File: config.mk
export PLATFORM = asap7
export DESIGN_NAME = imm_ext_pipe
export DESIGN_NICKNAME = d
export VERILOG_FILES = /design/src/rtl/imm_ext_pkg.sv /design/src/rtl/imm_ext_core.sv /design/src/rtl/imm_ext_pipe.sv
export SDC_FILE = /design/constraint.sdc
export NUM_CORES = 1
export LEC_CHECK = 0
export BUFFER_PORTS_ARGS = -buffer_cell BUFx2_ASAP7_75t_R
export CAP_MARGIN = 10
export CORE_ASPECT_RATIO = 2
export CORE_MARGIN = 1
export CORE_UTILIZATION = 35
export CORNER = TC
export CTS_CLUSTER_SIZE = 8
export DETAILED_ROUTE_END_ITERATION = 10
export SLEW_MARGIN = 15
export SYNTH_ARGS = -nofsm -noshare
export SYNTH_HDL_FRONTEND = slang
export SYNTH_SLANG_ARGS = --single-unit
File: constraint.sdc
# times in ps, capacitances in fF
create_clock -name clk -period 470 [get_ports clk]
set_input_delay 94 -clock clk [delete_from_list [all_inputs] [get_ports clk]]
set_output_delay 94 -clock clk [all_outputs]
set_load 1 [all_outputs]
File: src/rtl/imm_ext_pkg.sv
// Shared definitions for the buffered immediate extender.
// Mode encodings and elaboration-time parameter checks.
package imm_ext_pkg;

  localparam logic [1:0] MODE_ZERO   = 2'b00;
  localparam logic [1:0] MODE_SIGN   = 2'b01;
  localparam logic [1:0] MODE_UPPER  = 2'b10;
  localparam logic [1:0] MODE_BRANCH = 2'b11;

  // Branch mode needs two spare bits above the sign-extended field.
  function automatic bit width_ok(
    input int imm_w,
    input int out_w
  );
    return out_w >= imm_w + 2;
  endfunction

  function automatic bit depth_ok(
    input int depth
  );
    return (depth >= 2) && ((depth & (depth - 1)) == 0);
  endfunction

endpackage

File: src/rtl/imm_ext_core.sv
// Combinational immediate extender: zero, sign, upper and
// branch-offset (sign-extended, word-scaled) forms.
module imm_ext_core
  import imm_ext_pkg::*;
#(
  parameter int IMM_W = 16,
  parameter int OUT_W = 32
) (
  input  logic [IMM_W-1:0] i_imm,
  input  logic [1:0]       i_mode,
  output logic [OUT_W-1:0] o_ext
);

  localparam int PAD_W = OUT_W - IMM_W;

  logic [OUT_W-1:0] w_zero;
  logic [OUT_W-1:0] w_sign;
  logic [OUT_W-1:0] w_upper;
  logic [OUT_W-1:0] w_branch;

  assign w_zero   = {{PAD_W{1'b0}}, i_imm};
  assign w_sign   = {{PAD_W{i_imm[IMM_W-1]}}, i_imm};
  assign w_upper  = {i_imm, {PAD_W{1'b0}}};
  assign w_branch = {w_sign[OUT_W-3:0], 2'b00};

  always_comb begin
    o_ext = w_zero;
    unique case (1'b1)
      (i_mode == MODE_ZERO):   o_ext = w_zero;
      (i_mode == MODE_SIGN):   o_ext = w_sign;
      (i_mode == MODE_UPPER):  o_ext = w_upper;
      (i_mode == MODE_BRANCH): o_ext = w_branch;
      default:                 o_ext = w_zero;
    endcase
  end

endmodule

File: src/rtl/imm_ext_pipe.sv
// Immediate extender feeding a DEPTH-entry output FIFO
// behind valid/ready handshakes on both sides.
module imm_ext_pipe
  import imm_ext_pkg::*;
#(
  parameter int IMM_W = 16,
  parameter int OUT_W = 32,
  parameter int DEPTH = 2
) (
  input  logic                   clk,
  input  logic                   rst,
  input  logic                   in_valid,
  output logic                   in_ready,
  input  logic [IMM_W-1:0]       imm,
  input  logic [1:0]             mode,
  output logic                   out_valid,
  input  logic                   out_ready,
  output logic [OUT_W-1:0]       out_data,
  output logic [$clog2(DEPTH):0] count
);

  localparam int PTR_W = $clog2(DEPTH);
  localparam int CNT_W = PTR_W + 1;

  generate
    if (!width_ok(IMM_W, OUT_W)) begin : g_bad_width
      $error("imm_ext_pipe: OUT_W must be >= IMM_W+2");
    end
    if (!depth_ok(DEPTH)) begin : g_bad_depth
      $error("imm_ext_pipe: DEPTH must be a power of two >= 2");
    end
  endgenerate

  logic [OUT_W-1:0] r_mem [DEPTH];
  logic [PTR_W-1:0] r_rd_ptr;
  logic [PTR_W-1:0] r_wr_ptr;
  logic [CNT_W-1:0] r_count;

  logic [OUT_W-1:0] w_ext;
  logic             w_push;
  logic             w_pop;
  logic             w_full;

  imm_ext_core #(
    .IMM_W (IMM_W),
    .OUT_W (OUT_W)
  ) u_core (
    .i_imm  (imm),
    .i_mode (mode),
    .o_ext  (w_ext)
  );

  // Full blocks input even if the head leaves this cycle.
  assign w_full    = (r_count == CNT_W'(DEPTH));
  assign in_ready  = !rst && !w_full;
  assign out_valid = (r_count != '0);
  assign w_push    = in_valid && in_ready;
  assign w_pop     = out_valid && out_ready;

  always_ff @(posedge clk) begin
    if (rst) begin
      r_rd_ptr <= '0;
      r_wr_ptr <= '0;
      r_count  <= '0;
      for (int i = 0; i < DEPTH; i++) begin
        r_mem[i] <= '0;
      end
    end else begin
      if (w_push) begin
        r_mem[r_wr_ptr] <= w_ext;
        r_wr_ptr        <= r_wr_ptr + PTR_W'(1);
      end
      if (w_pop) begin
        r_rd_ptr <= r_rd_ptr + PTR_W'(1);
      end
      unique case ({w_push, w_pop})
        2'b10:   r_count <= r_count + CNT_W'(1);
        2'b01:   r_count <= r_count - CNT_W'(1);
        default: r_count <= r_count;
      endcase
    end
  end

  // Storage is cleared on reset, so the head reads 0 until first write.
  assign out_data = r_mem[r_rd_ptr];
  assign count    = r_count;

endmodule
==> summary.md <==
| Metric | Value |
|---|---|
| Tmin final | `355 ps` |
| WP data required | `376 ps` |
| Placed wire-length estimate | `838 µm` |
| First-pass GRT wire length | `1880 µm` |
| Main synth FF type | `DFFHQNx1` |
| GPL Wtd Cong | `0.504` |
| Vias per cell | `6.15` |
| Root buf cell | `BUFx4` |
| RSZ-0062 raised after global routing | `false` |
| Setup bufs post-CTS | `0` |
| DRC | `0` |
| DRT Pass-1 Iters | `4` |
| Fin Setup TNS | `0 ps` |
| # resized after CTS | `0` |
| VDD IR max | `0.00133 V` |
| I/O pin count | `58` |
| Number of global-route vias before repair | `3791` |
| Status | `finished, final reports clean` |
| Period utilisation layout | `0.754` |
| DRT antenna net count | `0` |
| Std-Cell Core Area | `161 µm²` |
| CTS tree | `done` |
| Share of cells above drive strength 1 | `0.415` |
| Startpoint Class | `flip-flop` |
| Clock Latency Late Sink | `62 ps` |
| Fin. Hold Viols | `0` |
| Maximum clock path buffer count | `2` |
| Area Growth Syn to Fin | `11.4%` |
| Internal power | `0.000294 W` |
| Flops & latches, synth | `69` |
| Pleak | `55.9 nW` |
| Clock power share | `0.296` |
| Clock Pin Slew Worst Setup and Hold Paths | `21 ps` |
| Mapped Cells | `462` |
| Switching share of power | `0.274` |
| Worst setup path category | `reg -> out` |
| Max Clock Freq | `2820 MHz` |
| Gate power share | `0.227` |
| Netlist Area Pre-Place | `57.5 µm²` |
| Switching pwr | `0.000111 W` |
| Critical Path AT | `261 ps` |
| CTS H-tree depth | `3` |
| Pwr Density | `6330 nW/µm²` |
| Buffers added on ports | `57` |
| CP Capture Type | `primary output` |
| # setup viols final | `0` |
| Syn nets | `484` |
| CP Max Fanout | `32` |
| Pin count of the biggest net entering global routing | `52` |
| Gr usage total | `0.0666` |
| Starting density of the core | `0.358` |
| Utilization after layout | `0.398` |
| Sequential fraction of the synthesis area | `0.350` |
| Fin nets | `518` |
| Grt ovf | `0` |
| Worst Hold Class | `reg -> reg` |
| Die width | `11.1 µm` |
| Syn_area_per_cell | `0.124 µm²` |
| Ys Warns | `1` |
| Clk_skew | `2.97 ps` |
| Antenna Cells | `0` |
| Async set-reset flop share out of synthesis | `0` |
| Max Slew Vio Count | `0` |
| Power share of the sequential group | `0.477` |
| DP Area | `62.3 µm²` |
| Final Routed Wirelength | `1170 µm` |
| Rows | `66` |
| Unique cell type count in the Yosys netlist | `24` |
| Layout Cell Area excl Fill | `64.0 µm²` |
| Final Hold Slack | `68.5 ps` |
| Worst-Margin Slew | `137 ps` |
| Hold-fix buffers, CTS | `0` |
| Iteration-0 DRC Markers | `63` |
| Cts bufs inserted | `9` |
| Vias post-DR | `3895` |
| Clock sink total | `69` |
| MaxCap Viol Count | `0` |
| Avg WL per Cell | `1.85 µm` |
| Max-Slew Margin vs Limit | `0.571` |
| Die height | `20.1 µm` |
| Full die area | `223 µm²` |
synth_stat cells (2+ instances only):
cell	number	area [µm²]
AND4x1	4	0.408
NOR2x1	63	5.51
INVx1	37	1.62
NAND2x2	2	0.292
AND3x1	62	5.42
OA211x2	3	0.350
BUFx2	27	1.97
DFFHQNx1	69	20.1
INVx2	3	0.175
BUFx4f	4	0.467
AO21x1	6	0.525
NAND2x1	35	3.06
AO32x1	2	0.233
AO31x2	14	3.27
BUFx6f	9	1.31
AO21x2	58	5.92
OA21x2	41	4.18
AO22x1	14	1.84
AND2x2	4	0.350
worst paths after layout:
| path | endpoint | slack [ps] | startpoint | cells after the start |
|---|---|---|---|---|
| max | out_data[14] | 115 | flip-flop | 4 |
| min | flip-flop | 69 | r_rd_ptr | 2 |
| max reg2reg | r_mem[1][2] | 189 | count[0] | 4 |
| min reg2reg | flip-flop | 69 | r_rd_ptr | 2 |
power by group through the flow:
stage                     logic [W]  registers (W)  clock network (W)
after detailed placement  0.0000931       0.000201                  0
after global placement    0.0000926       0.000200                  0
after global routing      0.0000975       0.000194           0.000127
after CTS                 0.0000933       0.000194           0.000122
final                     0.0000920       0.000193           0.000120
after floorplan           0.0000739       0.000200                  0
metal layers:
metal / track usage / wire (µm) / vias up / share of wire
M7: 0 / 0 / - / 0
M6: 0 / 0 / 0 / 0
M5: 0.0262 / 41 / 0 / 0.035
M4: 0.0168 / 69 / 37 / 0.059
M3: 0.150 / 641 / 159 / 0.55
M2: 0.128 / 421 / 2079 / 0.36
M1: - / - / 1620 / -
cells in the final DEF (no fill, tap or decap):
cell type and count:
AND2x2 4, AND3x1 62, AND4x1 4, AO21x1 6
AO21x2 58, AO22x1 14, AO31x2 14, AO32x1 2
AOI21x1 1, BUFx10 2, BUFx2 62, BUFx3 6
BUFx4 9, BUFx6f 1, DFFHQNx1 68, DFFHQNx2 1
INVx1 37, INVx2 3, INVx4 1, NAND2x1 35
NAND2x2 2, NOR2x1 63, OA211x2 3, OA21x2 41
OR2x2 1, OR3x1 1
flip-flops by register name, summed over array words and instances, names as in the netlist, named ones only:
register	flops
r_rd_ptr	1
r_wr_ptr	1
r_mem	64
count	2
cells by family after synthesis:
logic type,synth area share
AOI/OAI and AO/OA,0.286
buffers and inverters,0.0994
DFF,0.350
and+or+nand+nor,0.265
final cells by class:
type                       count  area, µm²
tap                          132       3.85
multi-input combinational    311       31.7
inverter                      41       1.88
sequential                    69       20.1
timing repair buffer          64       4.83
clock buffer                  16       1.69
fill                         829       96.7
per-stage QoR:
| step | power (W) | cells | worst slack, ps |
|---|---|---|---|
| finish | 0.000405 | 633 | 115 |
| global route | 0.000418 | 633 | 109 |
| CTS | 0.000409 | 633 | 119 |
| detailed placement | 0.000294 | 617 | 95.0 |
| global placement | 0.000293 | 617 | 98.2 |
| floorplan | 0.000274 | 462 | 199 |
worst max-delay path, stage by stage, from the launching register on:
cell      delay (ps)
DFFHQNx2          62
BUFx3             44
NAND2x1           27
OA21x2            25
BUFx2             19
(Power assumes the default switching activity.)
